<file path="src/rtl/commit_multi.sv">
// commit_multi
//   In-order retirement unit. Each cycle it retires the longest eligible
//   prefix of a COMMIT_WIDTH-entry window taken from the ROB head. The window
//   feeds the ARF write ports, the free list, the LSU store port and the
//   branch predictor. A retiring mispredicted branch starts a registered
//   flush of FLUSH_CYCLES cycles.
//
// Ports (W = COMMIT_WIDTH; slot i of a flattened field is [i*FW +: FW])
//   clk, rst                      clock; asynchronous active-low reset
//   rob_head_idx                  ROB index of slot 0
//   rob_win_*                     per-slot window contents from the ROB
//   commit_store_ready            LSU can accept a store commit
//   rob_commit_count              entries retired this cycle
//   arf_we/arf_waddr/arf_wdata    ARF write ports
//   free_phys_reg/freed_phys_reg  free-list return ports
//   commit_store_valid/_rob_idx   LSU store commit
//   update_bp/_pc/_taken          branch predictor update
//   flush_pipeline/redirect_pc    registered recovery outputs
//   retired_count/mispredict_count  performance counters (wrap)
//
// state | meaning
// ------+--------------------------------------------------------
// IDLE  | normal retirement
// FLUSH | pipeline flush in progress, redirect_pc valid, no retire

module commit_multi #(
  parameter int COMMIT_WIDTH    = 2,
  parameter int FLUSH_CYCLES    = 2,
  parameter int CNT_W           = 32,
  parameter int ROB_IDX_W       = 4,
  parameter int INSTR_MEM_IDX_W = 8,
  parameter int ARCH_REG_IDX_W  = 5,
  parameter int PHYS_REG_IDX_W  = 6,
  parameter int INT_DATA_W      = 32,
  localparam int W  = COMMIT_WIDTH,
  localparam int CW = $clog2(COMMIT_WIDTH + 1)
) (
  input  logic                         clk,
  input  logic                         rst,
  input  logic [ROB_IDX_W-1:0]         rob_head_idx,
  input  logic [W-1:0]                 rob_win_valid,
  input  logic [W-1:0]                 rob_win_done,
  input  logic [W-1:0]                 rob_win_is_store,
  input  logic [W-1:0]                 rob_win_is_branch,
  input  logic [W-1:0]                 rob_win_pred_taken,
  input  logic [W-1:0]                 rob_win_branch_taken,
  input  logic [W*INSTR_MEM_IDX_W-1:0] rob_win_pc,
  input  logic [W*INSTR_MEM_IDX_W-1:0] rob_win_pred_target,
  input  logic [W*INSTR_MEM_IDX_W-1:0] rob_win_branch_target,
  input  logic [W*ARCH_REG_IDX_W-1:0]  rob_win_logical_rd,
  input  logic [W*PHYS_REG_IDX_W-1:0]  rob_win_old_phys_rd,
  input  logic [W*INT_DATA_W-1:0]      rob_win_result,
  input  logic                         commit_store_ready,
  output logic [CW-1:0]                rob_commit_count,
  output logic [W-1:0]                 arf_we,
  output logic [W*ARCH_REG_IDX_W-1:0]  arf_waddr,
  output logic [W*INT_DATA_W-1:0]      arf_wdata,
  output logic [W-1:0]                 free_phys_reg,
  output logic [W*PHYS_REG_IDX_W-1:0]  freed_phys_reg,
  output logic                         commit_store_valid,
  output logic [ROB_IDX_W-1:0]         commit_store_rob_idx,
  output logic                         update_bp,
  output logic                         update_bp_taken,
  output logic [INSTR_MEM_IDX_W-1:0]   update_bp_pc,
  output logic                         flush_pipeline,
  output logic [INSTR_MEM_IDX_W-1:0]   redirect_pc,
  output logic [CNT_W-1:0]             retired_count,
  output logic [CNT_W-1:0]             mispredict_count
);

  localparam int PW = INSTR_MEM_IDX_W;
  localparam int AW = ARCH_REG_IDX_W;
  localparam int RW = PHYS_REG_IDX_W;
  localparam int DW = INT_DATA_W;
  localparam logic [3:0] FLUSH_LAST = 4'(FLUSH_CYCLES - 1);

  typedef enum logic {IDLE = 1'b0, FLUSH = 1'b1} state_t;

  state_t        state, state_d;
  logic [3:0]    flush_cnt, flush_cnt_d;
  logic [PW-1:0] redirect_q;
  logic [W-1:0]  mispred;
  logic [W-1:0]  retire;
  logic          mispredict_fire;
  logic [PW-1:0] next_pc;

  always_comb begin
    mispred = '0;
    for (int i = 0; i < W; i++) begin
      mispred[i] = rob_win_is_branch[i] &&
                   ((rob_win_pred_taken[i] != rob_win_branch_taken[i]) ||
                    (rob_win_branch_taken[i] &&
                     (rob_win_pred_target[i*PW +: PW] != rob_win_branch_target[i*PW +: PW])));
    end
  end

  // Walk the window oldest-first; the first slot that cannot retire stops
  // everything younger. Reset is folded in so the outputs are quiet while
  // rst is held, independent of the window contents.
  always_comb begin
    logic stop;
    logic store_used;
    logic branch_used;
    retire      = '0;
    stop        = (state != IDLE) || !rst;
    store_used  = 1'b0;
    branch_used = 1'b0;
    for (int i = 0; i < W; i++) begin
      if (stop || !rob_win_valid[i] || !rob_win_done[i]) begin
        stop = 1'b1;
      end else if (rob_win_is_store[i] && (store_used || !commit_store_ready)) begin
        stop = 1'b1;
      end else if (rob_win_is_branch[i] && branch_used) begin
        stop = 1'b1;
      end else begin
        retire[i] = 1'b1;
        if (rob_win_is_store[i])  store_used  = 1'b1;
        if (rob_win_is_branch[i]) branch_used = 1'b1;
        // younger slots are on the wrong path
        if (mispred[i]) stop = 1'b1;
      end
    end
  end

  always_comb begin
    rob_commit_count     = '0;
    arf_we               = '0;
    arf_waddr            = '0;
    arf_wdata            = '0;
    free_phys_reg        = '0;
    freed_phys_reg       = '0;
    commit_store_valid   = 1'b0;
    commit_store_rob_idx = '0;
    update_bp            = 1'b0;
    update_bp_taken      = 1'b0;
    update_bp_pc         = '0;
    mispredict_fire      = 1'b0;
    next_pc              = '0;
    for (int i = 0; i < W; i++) begin
      if (retire[i]) begin
        // retire is a contiguous prefix, so the last set slot gives the count
        rob_commit_count = CW'(i + 1);
        if (rob_win_logical_rd[i*AW +: AW] != '0) begin
          arf_we[i]              = 1'b1;
          arf_waddr[i*AW +: AW]  = rob_win_logical_rd[i*AW +: AW];
          arf_wdata[i*DW +: DW]  = rob_win_result[i*DW +: DW];
          free_phys_reg[i]       = 1'b1;
          freed_phys_reg[i*RW +: RW] = rob_win_old_phys_rd[i*RW +: RW];
        end
        if (rob_win_is_store[i]) begin
          commit_store_valid   = 1'b1;
          commit_store_rob_idx = rob_head_idx + ROB_IDX_W'(i);
        end
        if (rob_win_is_branch[i]) begin
          update_bp       = 1'b1;
          update_bp_taken = rob_win_branch_taken[i];
          update_bp_pc    = rob_win_pc[i*PW +: PW];
        end
        if (mispred[i]) begin
          mispredict_fire = 1'b1;
          next_pc = rob_win_branch_taken[i] ? rob_win_branch_target[i*PW +: PW]
                                            : rob_win_pc[i*PW +: PW] + PW'(1);
        end
      end
    end
  end

  always_ff @(posedge clk or negedge rst) begin
    if (!rst) begin
      state     <= IDLE;
      flush_cnt <= '0;
    end else begin
      state     <= state_d;
      flush_cnt <= flush_cnt_d;
    end
  end

  always_comb begin
    state_d     = state;
    flush_cnt_d = flush_cnt;
    case (state)
      IDLE: begin
        if (mispredict_fire) begin
          state_d     = FLUSH;
          flush_cnt_d = FLUSH_LAST;
        end
      end
      FLUSH: begin
        if (flush_cnt == '0) begin
          state_d = IDLE;
        end else begin
          flush_cnt_d = flush_cnt - 4'd1;
        end
      end
      default: state_d = IDLE;
    endcase
  end

  always_comb begin
    flush_pipeline = (state == FLUSH);
    redirect_pc    = (state == FLUSH) ? redirect_q : '0;
  end

  always_ff @(posedge clk or negedge rst) begin
    if (!rst) begin
      redirect_q       <= '0;
      retired_count    <= '0;
      mispredict_count <= '0;
    end else begin
      retired_count <= retired_count + CNT_W'(rob_commit_count);
      if (mispredict_fire) begin
        redirect_q       <= next_pc;
        mispredict_count <= mispredict_count + CNT_W'(1);
      end
    end
  end

endmodule
</file>
<file path="config.mk">
export PLATFORM = asap7
export DESIGN_NAME = commit_multi
export DESIGN_NICKNAME = d
export VERILOG_FILES = /design/src/rtl/commit_multi.sv
export SDC_FILE = /design/constraint.sdc
export NUM_CORES = 1
export LEC_CHECK = 0
export ABC_AREA = 1
export BUFFER_PORTS_ARGS = -buffer_cell BUFx2_ASAP7_75t_R
export CAP_MARGIN = 20
export CORE_UTILIZATION = 53
export CORNER = WC
export DETAILED_ROUTE_END_ITERATION = 10
export HOLD_SLACK_MARGIN = 12.0
export PLACE_DENSITY = 0.86
export SKIP_CTS_REPAIR_TIMING = 1
export SYNTH_ARGS = -nofsm -noshare
export SYNTH_HDL_FRONTEND = slang
export SYNTH_SLANG_ARGS = --single-unit
export TNS_END_PERCENT = 50
</file>
<file path="constraint.sdc">
# times in ps, capacitances in fF
create_clock -name clk -period 870 [get_ports clk]
set_input_delay 174 -clock clk [delete_from_list [all_inputs] [get_ports clk]]
set_output_delay 174 -clock clk [all_outputs]
set_load 1 [all_outputs]
</file>
==> metrics.md, run 1 <==
| Metric | Value |
|---|---|
| XOR/XNOR share of the synthesized area | 13.3% |
| Register area | 29.2 um^2 |
| Layout Area Growth over Synthesis | 34.5% |
| Finished Layout Cells | 1214 |
| DRT Pass-1 Iters | 4 |
| Comb power frac | 42.8% |
| CP top delay family | simple AND/OR/NAND/NOR gates |
| Post-layout min period | 778 ps |
| Critical path required time | 696 ps |
| Max-slew violations | 0 |
| Starting Density | 54.5% |
| Antenna Nets Post-Route | 0 |
| CTS tree | built |
| IO Pins | 333 |
| Compound-gate portion of the synthesized area | 12.1% |
| Post-Syn Instances | 711 |
| Global-route wire length before repair | 3.75 mm |
| Switching part of the total | 36.3% |
| Vias | 7851 |
| Clk pwr share | 18.2% |
| Crit Path Class | flip-flop to output port |
| WP buf/inv | 1 |
| Critical Path, Cell by Cell | NAND2x2 -> NOR2x2 -> NAND2x2 -> NOR2x1 -> OAI21x1 -> NOR2x2 -> NAND2x1 -> NOR2x1 -> NAND2x1 -> AND2x2 -> OA21x2 -> BUFx2 |
| DRT iter0 DRCs | 150 |
| Gr usage total | 12.9% |
| Multi-input logic area | 53.2 um^2 |
| CTS Buf Count | 9 |
| Mean Syn Cell Area | 0.126 um^2 |
| Crit path launch type | flip-flop |
| Worst Setup End Kind | output port |
| Pleak | 1500 nW |
| Vias per cell | 6.47 |
| IO buf count | 332 |
| Status | finished, final reports clean |
| Post-synthesis sequential area ratio | 32.7% |
| Worst Hold Class | input pin to async pin |
| Htree depth | 3 |
| Internal power | 0.195 mW |
| Total power draw | 0.308 mW |
| Clk_skew | 6.02 ps |
| Chip Width | 15.0 um |
| Syn. warnings | 1 |
| Adder-cell share of the synthesized area | 0% |
| Die height | 15.0 um |
| Largest net degree at the start of global routing | 47 |
| Crit-path max cell delay | 110 ps |
| Max_cap viols | 0 |
| Root buffer cell | BUFx4 |
| Worst slew pin tran | 214 ps |
| Top_reg_cell synth | DFFASRHQNx1 |
| Grt ovf | 0 |
| # rows | 47 |
| Final worst setup slack | 91.6 ps |
| Simple-gate area share of the yosys netlist | 34.2% |
| Vias in the first global route | 7261 |
| Maximum VDD drop | 0.00116 V |
| Inserted Diodes | 0 |
| Final WL | 2.45 mm |
| CP Data Arrival Time | 604 ps |
| Most common cell after layout, fill and taps aside | BUFx2 |
| Period Utilization, post-route | 89.5% |
| Total negative setup slack | 0 ps |
| Power per standard cell area | 2570 nW/um^2 |
| Placed instance count | 1198 |
| Asr flop ratio synth | 100% |
| Share of layout cells above drive strength 1 | 46.9% |
| Util after Layout | 73.3% |
| Hold Vio Cnt, Final | 0 |
| Post-Syn Area | 89.3 um^2 |
| CORE AREA | 164 um^2 |
| Synth cell types | 35 |
| Fillcell total | 899 |
| HPWL after DPL | 2.10 mm |
| Crit Path Max Fanout | 10 |
| Fin nets | 1268 |
| Main combinational cell family by area after synthesis | simple AND/OR/NAND/NOR gates |
| Drt drc | 0 |
| CTS max path bufs | 2 |
| Fmax | 1.28 GHz |
| Synth Register Bits | 77 |
| Most frequent cells in the layout | BUFx2 (337), INVx1 (102), NOR2x1 (81), DFFASRHQNx1 (77), TIEHIx1 (77) |
| Clock transition at path regs | 37 ps |
| Net switching power | 0.112 mW |
| Worst slack at placement | 102 ps |
| Clk sinks | 77 |
| RSZ-0062 raised after global routing | false |
| Clock latency on the worst-skew pair | 93 ps |
| Die area | 224 um^2 |
| CP max-delay cell | DFFASRHQNx1 |
| Final GP Congestion | 0.650 |
| Wire per inst | 2.01 um |
| Max_slew headroom | 33.0% |
| Sequential Power Share | 39.0% |
| Final setup violation count | 0 |
## metal layers
metal | vias to the layer above | GRT usage [%] | wire, um
M7 | - | 0 | 0
M6 | 0 | 0 | 0
M5 | 0 | 4.47 | 135
M4 | 187 | 5.87 | 376
M3 | 661 | 23.4 | 1070
M2 | 4000 | 30.2 | 861
M1 | 3003 | - | -
## synth_stat cells (4+ instances only)
cell type    number  share of area (%)
AND2x2           64                6.3
AND3x1           68                6.7
AND4x1            8               0.91
AND5x1            6               0.78
AO21x1           34                3.3
AOI21x1          14                1.8
AOI22x1           5               0.82
BUFx2            20                1.6
BUFx3             4               0.39
DFFASRHQNx1      77                 33
INVx1           102                5.0
NAND2x1          57                5.6
NAND3x1          11                2.0
NOR2x1           81                7.9
OA211x2           6               0.78
OA21x2            8               0.91
OAI21x1          28                3.7
OR2x2             5               0.49
OR3x1            11                1.1
OR5x1             6               0.78
XNOR2x2          10                1.8
XOR2x2           64                 11
## final timing paths
| kind | to | depth (start not counted) | slack (ps) | startpoint |
|---|---|---|---|---|
| max in group asynchronous | retired_count[7] | 2 | 658 | rst |
| max | commit_store_rob_idx[2] | 12 | 92 | flush_pipeline |
| min in group clk | redirect_q[0] | 1 | 84 | redirect_q[0] |
| max reg2reg | mispredict_count[15] | 12 | 220 | flush_pipeline |
| min | mispredict_count[14] | 1 | 66 | rst |
| min reg2reg | redirect_q[0] | 1 | 84 | redirect_q[0] |
## area by class of cell
type | count | area share (%)
clock buffer | 12 | 1.25
clock inverter | 4 | 0.279
inverter | 105 | 3.86
multi-input combinational | 502 | 44.3
sequential | 77 | 24.3
tap | 94 | 2.28
tie | 77 | 2.80
timing repair buffer | 343 | 20.9
## power by group through the flow
stage | combinational [mW] | clock (mW) | sequential (mW)
after floorplan | 0.0902 | 0 | 0.119
after global placement | 0.130 | 0 | 0.122
after detailed placement | 0.132 | 0 | 0.122
after CTS | 0.132 | 0.0567 | 0.120
after global routing | 0.139 | 0.0595 | 0.122
final | 0.132 | 0.0561 | 0.120
## metrics by stage
stage	hold slack, ps	instance area [um^2]
finish	65.7	120
global route	57.3	120
CTS	62.9	120
detailed placement	84.3	118
global placement	84.4	118
floorplan	80.7	92.6
## kinds of logic (layout without fill, tap and decap cells)
group	Yosys count	in the layout
simple gates	328	328
buf+inv	131	464
compound gates	100	100
flops	77	77
xor+xnor	74	74
other cells	1	77
## state kept, by name, indices dropped and copies added, names as in the netlist
name,cells
flush_cnt,4
flush_pipeline,1
mispredict_count,32
redirect_q,8
retired_count,32
No activity file was read; power rests on OpenSTA's default activity.
==> run 2: changes to the inputs <==
--- a/config.mk
+++ b/config.mk
@@ -8,11 +8,11 @@
 export ABC_AREA = 1
 export BUFFER_PORTS_ARGS = -buffer_cell BUFx2_ASAP7_75t_R
 export CAP_MARGIN = 20
-export CORE_UTILIZATION = 53
+export CORE_UTILIZATION = 49
 export CORNER = WC
 export DETAILED_ROUTE_END_ITERATION = 10
 export HOLD_SLACK_MARGIN = 12.0
-export PLACE_DENSITY = 0.86
+export PLACE_DENSITY = 0.8
 export SKIP_CTS_REPAIR_TIMING = 1
 export SYNTH_ARGS = -nofsm -noshare
 export SYNTH_HDL_FRONTEND = slang
==> constraint.sdc (replaced) <==
# times in ps, capacitances in fF
create_clock -name clk -period 800 [get_ports clk]
set_input_delay 160 -clock clk [delete_from_list [all_inputs] [get_ports clk]]
set_output_delay 160 -clock clk [all_outputs]
set_load 1 [all_outputs]
==> run 2 against run 1 <==
Clock skew up 0.54 ps. Register-to-register slack got worse by 13 ps. Flip-flop and latch count unchanged. Core utilization down 5.9 points. Count of clock-buffer cells in the layout did not move. Largest cell class unchanged.
==> metrics.md, run 2 (synthesized netlist as in run 1, its figures left out) <==
| Metric | Value |
|---|---|
| DRT Pass-1 Iters | 3 |
| Starting Density | 50.2% |
| Largest registers | mispredict_count: 32 flops, retired_count: 32 flops, redirect_q: 8 flops |
| Hold Vio Cnt, Final | 0 |
| Most common cell after layout, fill and taps aside | BUFx2 |
| Worst Setup End Kind | output port |
| Cell repeated most along the worst path | BUFx2 |
| Worst r2r src | flush_pipeline |
| Critical Path Source | flush_pipeline |
| Total power draw | 0.327 mW |
| Clk_skew | 6.56 ps |
| Chip Width | 15.5 um |
| CP Capture Point | arf_wdata[31] |
| Antenna Nets Post-Route | 0 |
| Share of layout cells above drive strength 1 | 46.8% |
| Global-route wire length before repair | 3.78 mm |
| Layout Area Growth over Synthesis | 34.4% |
| Detail Route M4 WL | 386 um |
| Final setup violation count | 0 |
| R2r worst-path depth | 10 |
| Fmax | 1.38 GHz |
| CP Data Arrival Time | 567 ps |
| Crit-path max cell delay | 108 ps |
| Flop-to-flop setup slack | 207 ps |
| Max_cap viols | 0 |
| CTS tree | built |
| Power per standard cell area | 2720 nW/um^2 |
| FF-to-FF End | mispredict_count[0] |
| Vias | 7859 |
| Gr usage total | 12.2% |
| CP top delay family | buffers and inverters |
| DRT iter0 DRCs | 172 |
| Total negative setup slack | 0 ps |
| Final WL | 2.48 mm |
| Fillcell total | 1082 |
| Maximum VDD drop | 0.00100 V |
| Root buffer cell | BUFx4 |
| Crit Path Class | flip-flop to output port |
| Grt ovf | 0 |
| CP max-delay cell | DFFASRHQNx1 |
| Die area | 240 um^2 |
| Final GP Congestion | 0.661 |
| Clock latency on the worst-skew pair | 92 ps |
| Design area | 120 um^2 |
| Largest net degree at the start of global routing | 47 |
| Clk sinks | 77 |
| Critical path required time | 640 ps |
| RSZ-0062 raised after global routing | false |
| Crit Path Max Fanout | 40 |
| Vias in the first global route | 7338 |
| Drt drc | 0 |
| Max-slew violations | 0 |
| Worst Hold Class | flip-flop to flip-flop |
| Worst path depth | 8 |
| Period Utilization, post-route | 90.9% |
| Crit path launch type | flip-flop |
| Critical Path, Cell by Cell | NAND2x2 -> NOR2x2 -> NAND2x2 -> BUFx2 -> NOR2x1 -> BUFx2 -> AND2x2 -> BUFx2 |
| Most frequent cells in the layout | BUFx2 (337), INVx1 (102), NOR2x1 (81), DFFASRHQNx1 (77), TIEHIx1 (77) |
| CORE AREA | 178 um^2 |
| Worst slack at placement | 83.8 ps |
| Worst slew pin tran | 197 ps |
| HPWL after DPL | 2.12 mm |
| Max_slew headroom | 38.4% |
| IO Pins | 333 |
| WL M2 | 858 um |
| Wire per inst | 2.04 um |
| Pleak | 1500 nW |
| IO buf count | 332 |
| Fin nets | 1269 |
| WP buf/inv | 3 |
| Post-place instance area | 119 um^2 |
| Post-layout min period | 727 ps |
| Final worst setup slack | 73.1 ps |
| M3 WL post-DR | 1.05 mm |
| Die height | 15.5 um |
| CTS Buf Count | 9 |
| Htree depth | 3 |
| CTS max path bufs | 2 |
| Inserted Diodes | 0 |
| Vias per cell | 6.46 |
| Status | finished, final reports clean |
| Clock transition at path regs | 33 ps |
| # rows | 49 |
==> run 2: how the worst min path moves through the flow <==
stage                        from             to  slack (ps)  cells past startpoint
finish              redirect_q[0]  redirect_q[0]          83                      1
global route        redirect_q[0]  redirect_q[0]          87                      1
CTS                 redirect_q[7]  redirect_q[7]          84                      1
detailed placement  redirect_q[7]  redirect_q[7]          84                      1
global placement    redirect_q[7]  redirect_q[7]          84                      1
floorplan           redirect_q[6]  redirect_q[6]          81                      1
==> run 2: per-stage QoR <==
stage	cells	utilization, %	hold slack, ps
finish	1216	67.5	83.4
global route	1216	67.5	87.2
CTS	1216	67.5	84.2
detailed placement	1203	66.6	84.5
global placement	1203	66.6	84.0
floorplan	787	-	80.7
==> run 2: layer usage <==
| layer | GRT usage [%] | share of wire (%) |
|---|---|---|
| M3 | 21.8 | 42 |
| M4 | 6.93 | 16 |
| M7 | 0 | 0 |
| M6 | 0 | 0 |
| M5 | 5.20 | 7.3 |
| M2 | 26.8 | 35 |
==> run 2: cell type report <==
class                      count  area, um^2  share of cell area (%)
clock inverter                 1      0.0875                  0.0729
timing repair buffer         344        25.3                    21.1
clock buffer                  12        1.37                    1.14
multi-input combinational    502        53.2                    44.3
sequential                    77        29.2                    24.3
tie                           77        3.37                    2.81
inverter                     105        4.64                    3.86
tap                           98        2.86                    2.38
==> run 2: worst reg2reg max path, stage delays in order (launching register included) <==
cell and delay [ps]:
DFFASRHQNx1 108, NAND2x2 34, NOR2x2 29, NAND2x2 24
BUFx2 58, INVx1 32, AND2x2 56, INVx1 29
OAI21x1 64, BUFx3 73, XOR2x2 58
==> run 2: power by group <==
group	switching, mW	total [mW]	internal [mW]
Clock	0.0285	0.0532	0.0246
Combinational	0.0668	0.143	0.0750
Sequential	0.0225	0.131	0.108
Total	0.118	0.327	0.207
==> run 3: changes to the inputs <==
--- a/config.mk
+++ b/config.mk
@@ -5,10 +5,9 @@
 export SDC_FILE = /design/constraint.sdc
 export NUM_CORES = 1
 export LEC_CHECK = 0
-export ABC_AREA = 1
 export BUFFER_PORTS_ARGS = -buffer_cell BUFx2_ASAP7_75t_R
 export CAP_MARGIN = 20
-export CORE_UTILIZATION = 49
+export CORE_UTILIZATION = 48
 export CORNER = WC
 export DETAILED_ROUTE_END_ITERATION = 10
 export HOLD_SLACK_MARGIN = 12.0
==> run 3 against run 2 <==
Register-to-register slack got worse by 20 ps. Fmax fell by 4.5%. Synthesized cell count fell by 13%. Worst setup slack got worse by 35 ps. Largest power group is now sequential cells. Critical path type is now input pin to output port. Final cell count fell by 9.5%. Highest routed layer unchanged. Non-clock buffer count fell by 8.
==> metrics.md, run 3 <==
| Metric | Value |
|---|---|
| Inserted Diodes | 0 |
| Max_cap viols | 0 |
| Drt drc | 0 |
| RSZ-0062 raised after global routing | false |
| Crit path launch type | input pin |
| Synth area leaders | DFFASRHQNx1 (36%), AND2x2 (11%), XNOR2x2 (11%) |
| Critical Path Source | rst |
| Vias in the first global route | 6838 |
| Most common cell after layout, fill and taps aside | BUFx2 |
| Critical Path, Cell by Cell | BUFx3 -> AND4x2 -> OA21x2 -> BUFx2 -> OA21x2 -> AND2x2 -> BUFx2 |
| Antenna Nets Post-Route | 0 |
| Final GP Congestion | 0.640 |
| Htree depth | 3 |
| Worst slew pin tran | 214 ps |
| CORE AREA | 169 um^2 |
| Power per standard cell area | 1760 nW/um^2 |
| Worst Hold Class | input pin to async pin |
| Top_reg_cell synth | DFFASRHQNx1 |
| Crit Path Class | input pin to output port |
| Largest net degree at the start of global routing | 72 |
| Post-Syn Area | 82.0 um^2 |
| CTS max path bufs | 2 |
| Hold Vio Cnt, Final | 0 |
| Wire per inst | 2.05 um |
| DRT Pass-1 Iters | 3 |
| Fin nets | 1152 |
| Most frequent cells in the layout | BUFx2 (335), AND2x2 (99), INVx1 (82), DFFASRHQNx1 (77), TIEHIx1 (77) |
| Layout Area Growth over Synthesis | 35.6% |
| Post-Syn Instances | 616 |
| Synth Register Bits | 77 |
| Total power draw | 0.195 mW |
| DRT iter0 DRCs | 220 |
| Final WL | 2.26 mm |
| R2r worst-path depth | 6 |
| Root buffer cell | BUFx4 |
| Final setup violation count | 0 |
| Worst path depth | 7 |
| Mean Syn Cell Area | 0.133 um^2 |
| Synth cell types | 36 |
| FF-to-FF End | retired_count[29] |
| Clock latency on the worst-skew pair | 92 ps |
| Gr usage total | 11.7% |
| Status | finished, final reports clean |
| Pleak | 1490 nW |
| WP buf/inv | 3 |
| Clk_skew | 7.07 ps |
| Fillcell total | 930 |
| Critical path required time | 640 ps |
| Worst slack at placement | 24.7 ps |
| Total negative setup slack | 0 ps |
| Util after Layout | 65.9% |
| Grt ovf | 0 |
| CP Capture Point | arf_wdata[0] |
| Max_slew headroom | 33.2% |
| Largest registers | mispredict_count: 32 flops, retired_count: 32 flops, redirect_q: 8 flops |
| # rows | 48 |
| Chip Width | 15.1 um |
| Vias | 7137 |
| Yosys top cell by area | DFFASRHQNx1 |
| CP top delay family | compound AO/OA/AOI/OAI gates |
| Flop-to-flop setup slack | 187 ps |
| Post-synthesis sequential area ratio | 35.6% |
| Syn. warnings | 1 |
| Asr flop ratio synth | 100% |
| Starting Density | 48.6% |
| Maximum VDD drop | 0.000713 V |
| HPWL after DPL | 1.92 mm |
| CTS Buf Count | 9 |
| Worst Setup End Kind | output port |
| Final worst setup slack | 38.6 ps |
| Crit Path Max Fanout | 40 |
| Top-count cell post-synth | AND2x2 |
| Global-route wire length before repair | 3.42 mm |
| Worst r2r src | retired_count[4] |
| Post-layout min period | 761 ps |
| IO Pins | 333 |
| Share of layout cells above drive strength 1 | 55.7% |
| Max-slew violations | 0 |
| Die height | 15.1 um |
| Fmax | 1.31 GHz |
| CP max-delay cell | OA21x2 |
| Die area | 227 um^2 |
| Multi-input logic area | 45.9 um^2 |
| Clock transition at path regs | 38 ps |
| Crit-path max cell delay | 114 ps |
| Synth cell count leaders | AND2x2 (99), INVx1 (82), DFFASRHQNx1 (77) |
| CTS tree | built |
| Clk sinks | 77 |
| Vias per cell | 6.49 |
| Register area | 29.2 um^2 |
| CP Data Arrival Time | 601 ps |
| Top cell type's share of synthesized area | 35.6% |
| Period Utilization, post-route | 95.2% |
| IO buf count | 332 |
## run 3: how the worst min path moves through the flow
| stage | start | endpoint | slack (ps) | depth (start not counted) |
|---|---|---|---|---|
| floorplan | flush_cnt[2] | flush_cnt[2] | 84 | 1 |
| global placement | flush_cnt[2] | flush_cnt[2] | 88 | 1 |
| detailed placement | flush_cnt[2] | flush_cnt[2] | 88 | 1 |
| CTS | rst | retired_count[21] | 52 | 1 |
| global route | rst | retired_count[21] | 46 | 1 |
| finish | rst | retired_count[21] | 55 | 1 |
## run 3: power breakdown
| part | internal (mW) | leakage [nW] | switching (mW) | total (mW) |
|---|---|---|---|---|
| clock | 0.0263 | 29.3 | 0.0314 | 0.0577 |
| combinational | 0.0322 | 1310 | 0.0266 | 0.0601 |
| sequential | 0.0696 | 158 | 0.00786 | 0.0776 |
| total | 0.128 | 1490 | 0.0659 | 0.195 |
## run 3: area by class of cell
type,count,area share (%)
clock buffers,12,1.23
clock inverters,4,0.328
tie cells,77,3.03
multi-input cells,416,41.3
repair buffers,336,22.1
well taps,96,2.52
flip-flops and latches,77,26.3
inverters,82,3.23
## run 3: worst reg2reg max path: cells and delay by family (launching register included)
kind / cells / stage delay (ps)
xor gates and xnor gates: 1 / 23
DFF: 1 / 124
and+or+nand+nor: 5 / 434
## run 3: cell families (layout without fill, tap and decap cells)
kind of cell	after synthesis	after routing	synth area share (%)
and+or+nand+nor	253	253	28.4
AOI/OAI and AO/OA	79	80	10.9
other	1	77	0.0534
DFF	77	77	35.6
xor gates and xnor gates	83	83	16.6
buffers and inverters	123	434	8.43
## run 3: metrics by stage
step | std cells | hold slack [ps] | area [um^2]
global route | 1100 | 46.2 | 111
CTS | 1099 | 52.1 | 111
detailed placement | 1083 | 88.1 | 109
finish | 1100 | 55.0 | 111
global placement | 1083 | 88.0 | 109
floorplan | 692 | 84.1 | 85.3
## run 3: metal layers
metal | up-vias | global-route usage, % | wire length [um]
M7 | - | 0 | 0
M6 | 0 | 0 | 0
M5 | 0 | 5.67 | 168
M4 | 201 | 7.60 | 353
M3 | 616 | 22.9 | 1060
M2 | 3645 | 21.6 | 676
M1 | 2675 | - | -
